**src/rtl/display_scan_ctrl.sv**
```systemverilog
// Time-multiplexed six-digit scan controller feeding one shared BCD-to-7-segment decoder.
// Each slot is GUARD dark cycles followed by the selected digit lit for the rest of the slot.
module display_scan_ctrl #(
    parameter int CLK_HZ   = 50_000_000,
    parameter int SCAN_HZ  = 6_000,
    parameter int GUARD    = 4,
    parameter int BLINK_HZ = 2,
    parameter int N_DIGITS = 6
) (
    input  logic                  clk,
    input  logic                  reset,
    input  logic                  scan_enable,
    input  logic [4*N_DIGITS-1:0] scan_digits_in,
    input  logic [N_DIGITS-1:0]   scan_blink_mask,
    input  logic                  scan_blank_lz,
    input  logic                  scan_colon_en,
    output logic [3:0]            scan_bcd_out,
    output logic [N_DIGITS-1:0]   scan_anode_n,
    output logic                  scan_dp_n,
    output logic                  scan_frame_start
);

    localparam int DIV       = CLK_HZ / SCAN_HZ;
    localparam int BLINK_DIV = CLK_HZ / (2 * BLINK_HZ);
    localparam int SLOT_W    = (DIV > 1) ? $clog2(DIV) : 1;
    localparam int BLINK_W   = (BLINK_DIV > 1) ? $clog2(BLINK_DIV) : 1;
    localparam int IDX_W     = (N_DIGITS > 1) ? $clog2(N_DIGITS) : 1;

    localparam logic [SLOT_W-1:0]  SLOT_LAST  = SLOT_W'(DIV - 1);
    localparam logic [SLOT_W-1:0]  GUARD_LAST = SLOT_W'(GUARD - 1);
    localparam logic [BLINK_W-1:0] BLINK_LAST = BLINK_W'(BLINK_DIV - 1);
    localparam logic [IDX_W-1:0]   IDX_LAST   = IDX_W'(N_DIGITS - 1);
    localparam logic [3:0]         CODE_BLANK = 4'hF;

    typedef enum logic [1:0] {
        ST_OFF   = 2'd0,
        ST_GUARD = 2'd1,
        ST_SHOW  = 2'd2
    } state_t;

    state_t                state_q, state_d;
    logic [SLOT_W-1:0]     slot_q, slot_d;
    logic [IDX_W-1:0]      idx_q, idx_d;
    logic [BLINK_W-1:0]    blink_cnt_q, blink_cnt_d;
    logic                  phase_q, phase_d;
    logic [4*N_DIGITS-1:0] snap_digits_q, snap_digits_d;
    logic [N_DIGITS-1:0]   snap_mask_q, snap_mask_d;
    logic                  snap_lz_q, snap_lz_d;
    logic                  snap_colon_q, snap_colon_d;
    logic [3:0]            bcd_q, bcd_d;
    logic [N_DIGITS-1:0]   anode_n_q, anode_n_d;
    logic                  dp_n_q, dp_n_d;
    logic                  frame_start_q, frame_start_d;
    logic                  load_snap;
    logic [N_DIGITS-1:0]   lz_blank;

    // A digit is suppressed when it and every more-significant digit are zero; digit 0 always shows.
    function automatic logic [N_DIGITS-1:0] calc_lz_blank(
        input logic [4*N_DIGITS-1:0] digits,
        input logic                  enable
    );
        logic all_zero;
        calc_lz_blank = '0;
        all_zero      = 1'b1;
        for (int i = N_DIGITS - 1; i >= 1; i--) begin
            all_zero         = all_zero & (digits[4*i +: 4] == 4'd0);
            calc_lz_blank[i] = enable & all_zero;
        end
    endfunction

    assign lz_blank = calc_lz_blank(snap_digits_q, snap_lz_q);

    always_comb begin
        state_d       = state_q;
        slot_d        = slot_q;
        idx_d         = idx_q;
        blink_cnt_d   = blink_cnt_q + 1'b1;
        phase_d       = phase_q;
        snap_digits_d = snap_digits_q;
        snap_mask_d   = snap_mask_q;
        snap_lz_d     = snap_lz_q;
        snap_colon_d  = snap_colon_q;
        frame_start_d = 1'b0;
        load_snap     = 1'b0;

        // Blink phase free-runs regardless of scanning so the rate stays steady across enables.
        if (blink_cnt_q == BLINK_LAST) begin
            blink_cnt_d = '0;
            phase_d     = ~phase_q;
        end

        if (!scan_enable) begin
            state_d = ST_OFF;
            slot_d  = '0;
            idx_d   = '0;
        end else begin
            case (state_q)
                ST_OFF: begin
                    state_d   = ST_GUARD;
                    slot_d    = '0;
                    idx_d     = '0;
                    load_snap = 1'b1;
                end
                ST_GUARD: begin
                    slot_d = slot_q + 1'b1;
                    if (slot_q == GUARD_LAST) begin
                        state_d = ST_SHOW;
                    end
                end
                ST_SHOW: begin
                    if (slot_q == SLOT_LAST) begin
                        slot_d  = '0;
                        state_d = ST_GUARD;
                        if (idx_q == IDX_LAST) begin
                            idx_d     = '0;
                            load_snap = 1'b1;
                        end else begin
                            idx_d = idx_q + 1'b1;
                        end
                    end else begin
                        slot_d = slot_q + 1'b1;
                    end
                end
                default: begin
                    state_d = ST_OFF;
                    slot_d  = '0;
                    idx_d   = '0;
                end
            endcase
        end

        if (load_snap) begin
            snap_digits_d = scan_digits_in;
            snap_mask_d   = scan_blink_mask;
            snap_lz_d     = scan_blank_lz;
            snap_colon_d  = scan_colon_en;
            frame_start_d = 1'b1;
        end

        // Outputs are computed from next-state values so the registered pins line up with the state.
        bcd_d     = CODE_BLANK;
        anode_n_d = '1;
        dp_n_d    = 1'b1;
        if (state_d == ST_SHOW) begin
            for (int i = 0; i < N_DIGITS; i++) begin
                if (idx_d == IDX_W'(i)) begin
                    anode_n_d[i] = 1'b0;
                    if (lz_blank[i] || (snap_mask_q[i] && phase_d)) begin
                        bcd_d = CODE_BLANK;
                    end else begin
                        bcd_d = snap_digits_q[4*i +: 4];
                    end
                end
            end
            dp_n_d = ~(snap_colon_q && ((idx_d == IDX_W'(2)) || (idx_d == IDX_W'(4))));
        end
    end

    always_ff @(posedge clk) begin
        if (reset) begin
            state_q       <= ST_OFF;
            slot_q        <= '0;
            idx_q         <= '0;
            blink_cnt_q   <= '0;
            phase_q       <= 1'b0;
            snap_digits_q <= '0;
            snap_mask_q   <= '0;
            snap_lz_q     <= 1'b0;
            snap_colon_q  <= 1'b0;
            bcd_q         <= CODE_BLANK;
            anode_n_q     <= '1;
            dp_n_q        <= 1'b1;
            frame_start_q <= 1'b0;
        end else begin
            state_q       <= state_d;
            slot_q        <= slot_d;
            idx_q         <= idx_d;
            blink_cnt_q   <= blink_cnt_d;
            phase_q       <= phase_d;
            snap_digits_q <= snap_digits_d;
            snap_mask_q   <= snap_mask_d;
            snap_lz_q     <= snap_lz_d;
            snap_colon_q  <= snap_colon_d;
            bcd_q         <= bcd_d;
            anode_n_q     <= anode_n_d;
            dp_n_q        <= dp_n_d;
            frame_start_q <= frame_start_d;
        end
    end

    assign scan_bcd_out     = bcd_q;
    assign scan_anode_n     = anode_n_q;
    assign scan_dp_n        = dp_n_q;
    assign scan_frame_start = frame_start_q;

endmodule
```
**config.mk**
```make
export PLATFORM = ihp-sg13g2
export DESIGN_NAME = display_scan_ctrl
export DESIGN_NICKNAME = d
export VERILOG_FILES = /design/src/rtl/display_scan_ctrl.sv
export SDC_FILE = /design/constraint.sdc
export NUM_CORES = 1
export LEC_CHECK = 0
export BUFFER_PORTS_ARGS = -buffer_cell sg13g2_buf_1
export CORE_MARGIN = 25
export CORE_UTILIZATION = 64
export CTS_BUF_LIST = sg13g2_buf_8
export CTS_CLUSTER_SIZE = 5
export DETAILED_ROUTE_END_ITERATION = 10
export GPL_TIMING_DRIVEN = 0
export PLACE_DENSITY = 0.94
export SKIP_CTS_REPAIR_TIMING = 1
export SLEW_MARGIN = 20
export SYNTH_ARGS = -nofsm -noshare
export SYNTH_HDL_FRONTEND = slang
export SYNTH_SLANG_ARGS = --single-unit
```
**constraint.sdc**
```tcl
create_clock -name clk -period 2.47 [get_ports clk]
set_input_delay 0.3705 -clock clk [delete_from_list [all_inputs] [get_ports clk]]
set_output_delay 0.3705 -clock clk [all_outputs]
set_load 0.01 [all_outputs]
```
==> results of run 1 <==
-- area by class of cell --
class	count	area, sq um
plain buffers	27	200
clock buffers	17	401
clock inverters	8	43.5
fillers	482	2660
inverters	14	76.2
multi-input cells	355	3320
flip-flops and latches	88	4310
tie cells	88	639
repair buffers	62	450
-- worst max path at each step --
stage	endpoint	slack (ns)	cells after the start	from
after floorplan	scan_bcd_out[3]$_SDFF_PP1_	0.81	8	blink_cnt_q[11]$_SDFF_PP0_
after global placement	scan_bcd_out[3]$_SDFF_PP1_	0.50	8	blink_cnt_q[11]$_SDFF_PP0_
after detailed placement	scan_bcd_out[3]$_SDFF_PP1_	0.47	11	slot_q[10]$_SDFF_PP0_
after CTS	scan_bcd_out[1]$_SDFF_PP1_	0.41	12	slot_q[10]$_SDFF_PP0_
after global routing	scan_bcd_out[3]$_SDFF_PP1_	0.17	11	slot_q[10]$_SDFF_PP0_
final	scan_bcd_out[1]$_SDFF_PP1_	0.35	12	slot_q[10]$_SDFF_PP0_
-- cells in the mapped netlist --
cell,n,share of area [%]
nand4_1,16,2.2
buf_2,2,0.23
buf_1,25,2.3
a21oi_1,44,5.0
tiehi,1,0.092
mux2_1,1,0.23
nor4_1,11,1.5
nand3_1,19,2.2
nand2_1,93,8.5
a22oi_1,7,0.96
nor3_1,2,0.23
o21ai_1,12,1.4
and2_1,9,1.0
nor2b_1,5,0.57
and4_1,4,0.73
or4_1,2,0.37
xor2_1,21,3.8
nor4_2,2,0.55
a221oi_1,5,0.92
dfrbpq_1,88,54
nor2_1,60,5.5
nand2b_1,14,1.6
and3_1,3,0.48
inv_1,14,0.96
or2_1,6,0.69
a21o_1,2,0.32
xnor2_1,17,3.1
-- cells by family (layout without fill, tap and decap cells) --
group	count (synthesis)	count (layout)
muxes	1	1
DFF	88	88
other	1	88
buffers and inverters	41	128
AOI/OAI and AO/OA	70	70
and+or+nand+nor	246	246
xor gates and xnor gates	38	38
-- report_power, final --
part	internal [mW]	switching, mW
logic	0.0390	0.0794
clock network	0.510	0.354
registers	1.94	0.0178
-- layout by cell type (no fill, tap or decap), types with 2 or more instances in the layout --
cell / count
nand2_1: 93
dfrbpq_1: 88
tiehi: 88
buf_1: 87
nor2_1: 60
a21oi_1: 44
inv_1: 22
xor2_1: 21
nand3_1: 19
xnor2_1: 17
buf_8: 17
nand4_1: 16
nand2b_1: 14
o21ai_1: 12
nor4_1: 11
and2_1: 9
a22oi_1: 7
or2_1: 6
nor2b_1: 5
a221oi_1: 5
and4_1: 4
and3_1: 3
or4_1: 2
nor4_2: 2
buf_2: 2
nor3_1: 2
a21o_1: 2
-- registers in the layout (all words and copies together) (netlist names), 2 cells and up --
name,flops
snap_digits_q,24
scan_bcd_out,4
scan_anode_n,6
blink_cnt_q,24
idx_q,3
snap_mask_q,6
slot_q,14
state_q,2
-- per-layer routing --
| layer | vias up | wire length, microns | global-route usage [%] |
|---|---|---|---|
| Metal1 | 1951 | - | - |
| Metal2 | 1735 | 8190 | 23.4 |
| Metal3 | 221 | 5700 | 11.1 |
| Metal4 | 13 | 1440 | 0.610 |
| Metal5 | - | 95 | 0 |
-- worst max-delay path, stage by stage (launching register included) --
cell,delay [ns]
dfrbpq_1,0.20
nor4_1,0.21
and2_1,0.14
buf_2,0.08
buf_1,0.15
nand4_1,0.27
nand2_1,0.24
buf_1,0.16
buf_1,0.19
nor2_1,0.08
nand2_1,0.05
nand3_1,0.12
a22oi_1,0.11
==> results.txt, run 1 <==
Port bufs -> 46
Post-synthesis xor/xnor area fraction -> 6.97%
Area Overhead vs Synth -> 19.3%
RSZ-0062 raised after global routing -> false
Skew-Pair Late Insertion Delay -> 0.23 ns
Hold Crit Class -> flop to flop
Share of layout cells above drive strength 1 -> 3.19%
Largest net degree at the start of global routing -> 17
Placed Cells incl. Taps -> 634
H-tree depth reported by CTS -> 4
First-pass GRT wire length -> 24.7 mm
Initial DRC count -> 372
Final GP Congestion -> 0.501
WHS -> 0.269 ns
Post-layout util -> 78.0%
Global route total overflow -> 0
Yosys warns -> 1
Design Power -> 2.94 mW
Largest family of logic cells by synthesized area -> simple AND/OR/NAND/NOR gates
Worst Path Required -> 2.56 ns
Fin. Hold Viols -> 0
Final setup viols -> 0
Die Y -> 161 microns
Post-layout min period -> 2.12 ns
Crit path capture type -> flop
CP max FO -> 8
Setup Crit Path Kind -> flop to flop
Simple-gate share of the synthesized area -> 26.2%
Worst flop-to-flop path startpoint -> slot_q[10]$_SDFF_PP0_
Vias in the first global route -> 3828
Reg2Reg Setup Slack -> 0.35 ns
Pwr/cell area -> 312 nW/um^2
Starting Density -> 65.4%
Final period util -> 86.0%
GR Util All Layers -> 8.40%
Netlist cell types -> 27
Syn avg cell area -> 16.3 sq um
DR WL/cell -> 23.4 microns
P_leak -> 218 nW
Setup ws final -> 0.345 ns
MaxCap Viol Count -> 0
Core Area -> 12100 sq um
Least-Margin Pin Slew -> 0.353 ns
Status -> complete, but fails checks
Post-Syn Area -> 7920 sq um
Drt first pass iters -> 5
Die area -> 26000 sq um
Hold path depth -> 1
Ant. Diodes -> 0
FF+latch count, synth -> 88
Fmax -> 0.471 GHz
Finished Layout Cells -> 659
# DRC -> 0
Final WL -> 15.4 mm
Compound-Gate Fraction of Synth Area -> 8.61%
Routed via count -> 3920
I/O pins -> 47
Final Skew -> 0.00810 ns
Worst IR Drop VDD -> 4.40 mV
Initial antenna violation count -> 0
Max Root-Sink Buffers -> 2
Reg2Reg Depth -> 12
Fin nets -> 688
CTS tree -> done
Hold EP -> scan_dp_n$_SDFF_PP1_
Slew HR -> 85.9%
Sequential area share after synthesis -> 54.4%
Die X -> 161 microns
Worst endpoint data arrival time -> 2.21 ns
Std cell rows -> 29
Post-DP HPWL -> 11.8 mm
Hold path start -> snap_colon_q$_SDFFE_PP0P_
Well-tap cell count -> 0
Failing checks -> fanout limit
Fin area -> 9440 sq um
Post-Place Worst Slack -> 0.466 ns
Antenna Violating Nets Remaining -> 0
Clk pin slew, worst setup/hold paths -> 0.03 ns
Synthesized instance count -> 485
Clock sink count -> 88
CTS Buf Count -> 17
Clock root buffer -> buf_8
Worst Setup Start Kind -> flop
Multiplexer share of the synthesized area -> 0.229%
Setup TNS -> 0 ns
Max-fanout violation count -> 1
Reg2reg end -> scan_bcd_out[1]$_SDFF_PP1_
Fin. max-slew vios -> 0
Via density -> 5.95
Area after DPL -> 9000 sq um
(Power assumes the default switching activity.)
==> run 2: changes to the inputs <==
Settings changed: BUFFER_PORTS_ARGS -buffer_cell sg13g2_buf_1 to not set, CORE_UTILIZATION 64 to 65, DONT_BUFFER_PORTS set to 1, PLACE_DENSITY 0.94 to 0.92.
==> run 2 against run 1 <==
Net effect:
- routed wire length decreased by 5.3%
- worst hold slack got worse by 0.019 ns
- flip-flop and latch count unchanged
- largest power group unchanged
- register-to-register slack improved by 0.02 ns
- the run still ends with fanout limit unresolved
==> results.txt, run 2 (synthesis gave the netlist of run 1 again) <==
Status -> complete, but fails checks
Failing checks -> fanout limit
Clk pin slew, worst setup/hold paths -> 0.03 ns (about the same)
Reg2Reg Depth -> 11 (-1)
Most common cell after layout, fill and taps aside -> nand2_1
Drt first pass iters -> 4 (-1)
Die X -> 160 microns (-0.53%)
Ant. Diodes -> 0 (unchanged)
Worst Setup Start Kind -> flop
Well-tap cell count -> 0 (unchanged)
Worst endpoint data arrival time -> 2.18 ns (-0.03 ns)
Initial DRC count -> 407 (+9.4%)
GR Util All Layers -> 7.94% (-0.46 points)
Area after DPL -> 8660 sq um (-3.8%)
CTS Buf Count -> 17 (unchanged)
Regs by FF count -> blink_cnt_q x24, snap_digits_q x24, slot_q x14
Initial antenna violation count -> 0 (unchanged)
Global route total overflow -> 0 (unchanged)
CTS tree -> done
Antenna Violating Nets Remaining -> 0 (unchanged)
Std cell rows -> 28 (-3.4%)
Starting Density -> 68.1% (+2.6 points)
Routed via count -> 3637 (-7.2%)
Reg2reg end -> scan_bcd_out[0]$_SDFF_PP1_
Clock root buffer -> buf_8
Fmax -> 0.475 GHz (+0.92%)
H-tree depth reported by CTS -> 4 (unchanged)
Skew-Pair Late Insertion Delay -> 0.22 ns (about the same)
Hold path start -> scan_digits_in[12]
Clock sink count -> 88 (unchanged)
DR WL/cell -> 23.8 microns (+1.8%)
Placed Cells incl. Taps -> 587 (-7.4%)
Max-fanout violation count -> 1 (unchanged)
Post-layout min period -> 2.11 ns (-0.0194 ns)
Most frequent cells in the layout -> 93 x nand2_1, 88 x dfrbpq_1, 88 x tiehi
Die area -> 25700 sq um (-1.1%)
Post-DP HPWL -> 11.4 mm (-3.2%)
Critical Path Source -> slot_q[4]$_SDFF_PP0_
WHS -> 0.250 ns (-0.0193 ns)
Least-Margin Pin Slew -> 0.378 ns (+0.0248 ns)
Fin nets -> 642 (-6.7%)
Setup TNS -> 0 ns (unchanged)
P_leak -> 203 nW (-7.0%)
Pwr/cell area -> 322 nW/um^2 (+3.3%)
Crit path capture type -> flop
Fin area -> 9110 sq um (-3.5%)
Via density -> 5.93 (-0.26%)
Final GP Congestion -> 0.493 (-1.5%)
I/O pins -> 47 (unchanged)
Worst Path Required -> 2.55 ns (about the same)
Vias in the first global route -> 3620 (-5.4%)
Area Overhead vs Synth -> 15.1%
MaxCap Viol Count -> 0 (unchanged)
Final Skew -> 0.00360 ns (-0.00451 ns)
Hold path depth -> 2 (+1)
Core Area -> 11600 sq um (-3.9%)
Hold Crit Class -> primary input to flop
Setup Crit Path Kind -> flop to flop
Share of layout cells above drive strength 1 -> 3.43% (+0.24 points)
Port bufs -> 0 (-100%)
Fin. Hold Viols -> 0 (unchanged)
# DRC -> 0 (unchanged)
Slew HR -> 84.9% (-0.99 points)
Max Root-Sink Buffers -> 2 (unchanged)
Largest net degree at the start of global routing -> 17 (unchanged)
Finished Layout Cells -> 613 (-7.0%)
Worst flop-to-flop path startpoint -> slot_q[4]$_SDFF_PP0_
RSZ-0062 raised after global routing -> false
Hold EP -> snap_digits_q[12]$_SDFFE_PP0P_
CP max FO -> 8 (unchanged)
Final WL -> 14.6 mm (-5.3%)
Reg2Reg Setup Slack -> 0.36 ns (+0.02 ns)
Final period util -> 85.2% (-0.78 points)
Final setup viols -> 0 (unchanged)
First-pass GRT wire length -> 23.4 mm (-5.5%)
Die Y -> 160 microns (-0.53%)
Fin. max-slew vios -> 0 (unchanged)
Worst IR Drop VDD -> 3.04 mV (-31%)
## run 2: changes by cell type in the layout (fill, tap and decap cells not counted), sizes merged
cell  before  now
buf      106   60
## run 2: worst max-delay path by stage
| stage | endpoint |
|---|---|
| final | scan_bcd_out[0]$_SDFF_PP1_ |
| after global routing | scan_bcd_out[0]$_SDFF_PP1_ |
| after CTS | scan_bcd_out[0]$_SDFF_PP1_ |
| after detailed placement | scan_bcd_out[0]$_SDFF_PP1_ |
| after global placement | scan_bcd_out[3]$_SDFF_PP1_ |
| after floorplan | scan_bcd_out[3]$_SDFF_PP1_ |
## run 2: metal layers
layer	GRT usage, %	wire (microns)	vias up
Metal1	-	-	1859
Metal2	22.4	8210	1618
Metal3	10.2	5430	157
Metal4	0.646	924	3
Metal5	0	26	-
## run 2: worst max-delay path, cell delays in order (launching register included)
cell and delay [ns]:
dfrbpq_1 0.21, nor4_1 0.25, and2_1 0.14, buf_2 0.08, buf_1 0.14, nand4_1 0.22
nand2_1 0.20, nand3_1 0.12, buf_1 0.13, nor2_1 0.21, a21oi_1 0.14, a22oi_1 0.13
## run 2: power breakdown
group          internal [mW]  switching [mW]  total (mW)
clock network          0.511           0.359       0.870
logic                 0.0309          0.0716       0.103
registers               1.94          0.0176        1.96
total                   2.48           0.448        2.93
## run 2: cell type report
type                       instances  area [sq um]
tie                               88           639
clock buffer                      17           401
timing repair buffer              16           116
buffer                            27           200
sequential                        88          4310
inverter                          14          76.2
fill                             487          2520
multi-input combinational        355          3320
clock inverter                     8          43.5
## run 2: stage by stage
step                util [%]  worst slack (ns)  power, mW
global route            78.3             0.118       3.02
global placement        73.5             0.432       2.06
floorplan                  -             0.805       2.04
finish                  78.3             0.364       2.93
CTS                     78.2             0.391       2.94
detailed placement      74.4             0.417       2.07
==> run 3: changes to the inputs <==
Settings changed: BUFFER_PORTS_ARGS set to -buffer_cell sg13g2_buf_1, CORE_UTILIZATION 65 to 64, DONT_BUFFER_PORTS 1 to not set, PLACE_DENSITY 0.92 to 0.95.
==> run 3 against run 2 <==
Net effect:
- critical endpoint is now scan_bcd_out[3]$_SDFF_PP1_
- clock skew rose by 0.0021 ns
- the flow still finishes with violations (fanout limit)
- power rose by 0.31%
- worst setup slack got worse by 0.096 ns
- flip-flop and latch count did not move
- highest routed layer unchanged
==> results.txt, run 3 (synthesis gave the netlist of run 1 again) <==
Final WL -> 15.4 mm (+5.7%)
MaxCap Viol Count -> 0 (unchanged)
First-pass GRT wire length -> 24.6 mm (+5.1%)
Final period util -> 89.1% (+3.9 points)
Std cell rows -> 29 (+3.6%)
Worst endpoint data arrival time -> 2.28 ns (+0.10 ns)
Most common cell after layout, fill and taps aside -> nand2_1
Initial DRC count -> 400 (-1.7%)
Well-tap cell count -> 0 (unchanged)
Area Overhead vs Synth -> 19.3%
Worst IR Drop VDD -> 6.44 mV (+110%)
Final GP Congestion -> 0.507 (+2.9%)
Pwr/cell area -> 311 nW/um^2 (-3.2%)
Worst Setup Start Kind -> flop
CTS Buf Count -> 17 (unchanged)
Post-DP HPWL -> 12.3 mm (+8.0%)
Final Skew -> 0.00571 ns (+0.00211 ns)
Drt first pass iters -> 5 (+1)
Metal3 wire length -> 5.83 mm (+7.3%)
Starting Density -> 65.4% (-2.6 points)
Port bufs -> 46 (+46)
Post-layout min period -> 2.20 ns (+0.0957 ns)
Fin. max-slew vios -> 0 (unchanged)
Slowest Stage Delay on Critical Path -> 0.27 ns (+0.02 ns)
Die X -> 161 microns (+0.54%)
Fin. Hold Viols -> 0 (unchanged)
Largest net degree at the start of global routing -> 17 (unchanged)
CP Cell Sequence -> nor4_1, and2_1, buf_2, buf_1, nand4_1, nand2_1, nand3_1, buf_1, nor2_1, a21oi_1, a22oi_1
Routed via count -> 3823 (+5.1%)
Delay-heaviest family, CP -> simple AND/OR/NAND/NOR gates
Setup TNS -> 0 ns (unchanged)
Share of layout cells above drive strength 1 -> 3.19% (-0.24 points)
Skew-Pair Late Insertion Delay -> 0.22 ns (about the same)
Hold Crit Class -> flop to flop
Final setup viols -> 0 (unchanged)
Fmax -> 0.454 GHz (-4.3%)
# DRC -> 0 (unchanged)
Worst path slowest cell -> nand4_1
RSZ-0062 raised after global routing -> false
Die Y -> 161 microns (+0.54%)
Slew HR -> 86.3% (+1.4 points)
CTS tree -> done
Worst Path Required -> 2.55 ns (about the same)
Regs by FF count -> blink_cnt_q x24, snap_digits_q x24, slot_q x14
DR WL/cell -> 23.4 microns (-1.7%)
Failing checks -> fanout limit
Ant. Diodes -> 0 (unchanged)
Max Root-Sink Buffers -> 2 (unchanged)
Initial antenna violation count -> 0 (unchanged)
Core Area -> 12100 sq um (+4.0%)
WL Metal2 -> 8.36 mm (+1.8%)
WHS -> 0.269 ns (+0.0185 ns)
Least-Margin Pin Slew -> 0.343 ns (-0.0351 ns)
GR Util All Layers -> 8.28% (+0.34 points)
Global route total overflow -> 0 (unchanged)
Max-fanout violation count -> 1 (unchanged)
Vias in the first global route -> 3801 (+5.0%)
Setup Crit Path Kind -> flop to flop
Crit path capture type -> flop
Clock sink count -> 88 (unchanged)
Most frequent CP cell -> buf_1
P_leak -> 222 nW (+9.3%)
CP max FO -> 8 (unchanged)
Clk pin slew, worst setup/hold paths -> 0.03 ns (about the same)
Status -> complete, but fails checks
Antenna Violating Nets Remaining -> 0 (unchanged)
Metal4 routed wirelength -> 1.16 mm (+26%)
Clock root buffer -> buf_8
Most frequent cells in the layout -> 93 x nand2_1, 88 x dfrbpq_1, 88 x tiehi
Worst path buffer plus inverter count -> 3 (unchanged)
Via density -> 5.80 (-2.2%)
Die area -> 26000 sq um (+1.1%)
Fin nets -> 688 (+7.2%)
I/O pins -> 47 (unchanged)
Filler Cell Count -> 472 (-3.1%)
H-tree depth reported by CTS -> 4 (unchanged)
run 3: cell types whose count changed in the layout (fill, tap and decap cells not counted):
| cell | previous run | this run |
|---|---|---|
| buf_1 | 41 | 87 |
run 3: final cells by class:
class                   instances  area (sq um)  share of cell area, %
plain buffers                  27           200                   2.11
clock buffers                  17           401                   4.25
clock inverters                 8          43.5                  0.461
inverters                      14          76.2                  0.807
multi-input cells             355          3320                   35.2
flip-flops and latches         88          4310                   45.6
tie cells                      88           639                   6.76
repair buffers                 62           450                   4.76
run 3: stage by stage:
step | area [sq um] | setup WS [ns] | total power, mW | util (%) | std cells
6_report | 9440 | 0.269 | 2.94 | 78.0 | 659
2_1_floorplan | 8550 | 0.805 | 2.04 | - | 572
5_1_grt | 9440 | 0.111 | 3.03 | 78.0 | 659
4_1_cts | 9440 | 0.346 | 2.95 | 78.0 | 659
3_5_place_dp | 9000 | 0.372 | 2.09 | 74.4 | 634
3_3_place_gp | 8880 | 0.503 | 2.07 | 73.4 | 618
run 3: path summary, 6_finish.rpt:
path,start,endpoint,slack (ns),cells after the start
min reg2reg,snap_colon_q$_SDFFE_PP0P_,scan_dp_n$_SDFF_PP1_,0.27,1
max,slot_q[4]$_SDFF_PP0_,scan_bcd_out[3]$_SDFF_PP1_,0.27,11
min,snap_colon_q$_SDFFE_PP0P_,scan_dp_n$_SDFF_PP1_,0.27,1
max reg2reg,slot_q[4]$_SDFF_PP0_,scan_bcd_out[3]$_SDFF_PP1_,0.27,11
run 3: where the power goes:
part           total, mW  switching [mW]  internal (mW)
registers           1.96          0.0173           1.94
logic              0.118          0.0792         0.0391
clock network      0.863           0.352          0.510
run 3: metal layers:
metal   track usage [%]  share of wire (%)  up-vias
Metal1                -                  -     1948
Metal2             22.7                 54     1679
Metal3             11.2                 38      190
Metal4            0.662                7.5        6
Metal5                0               0.47        -
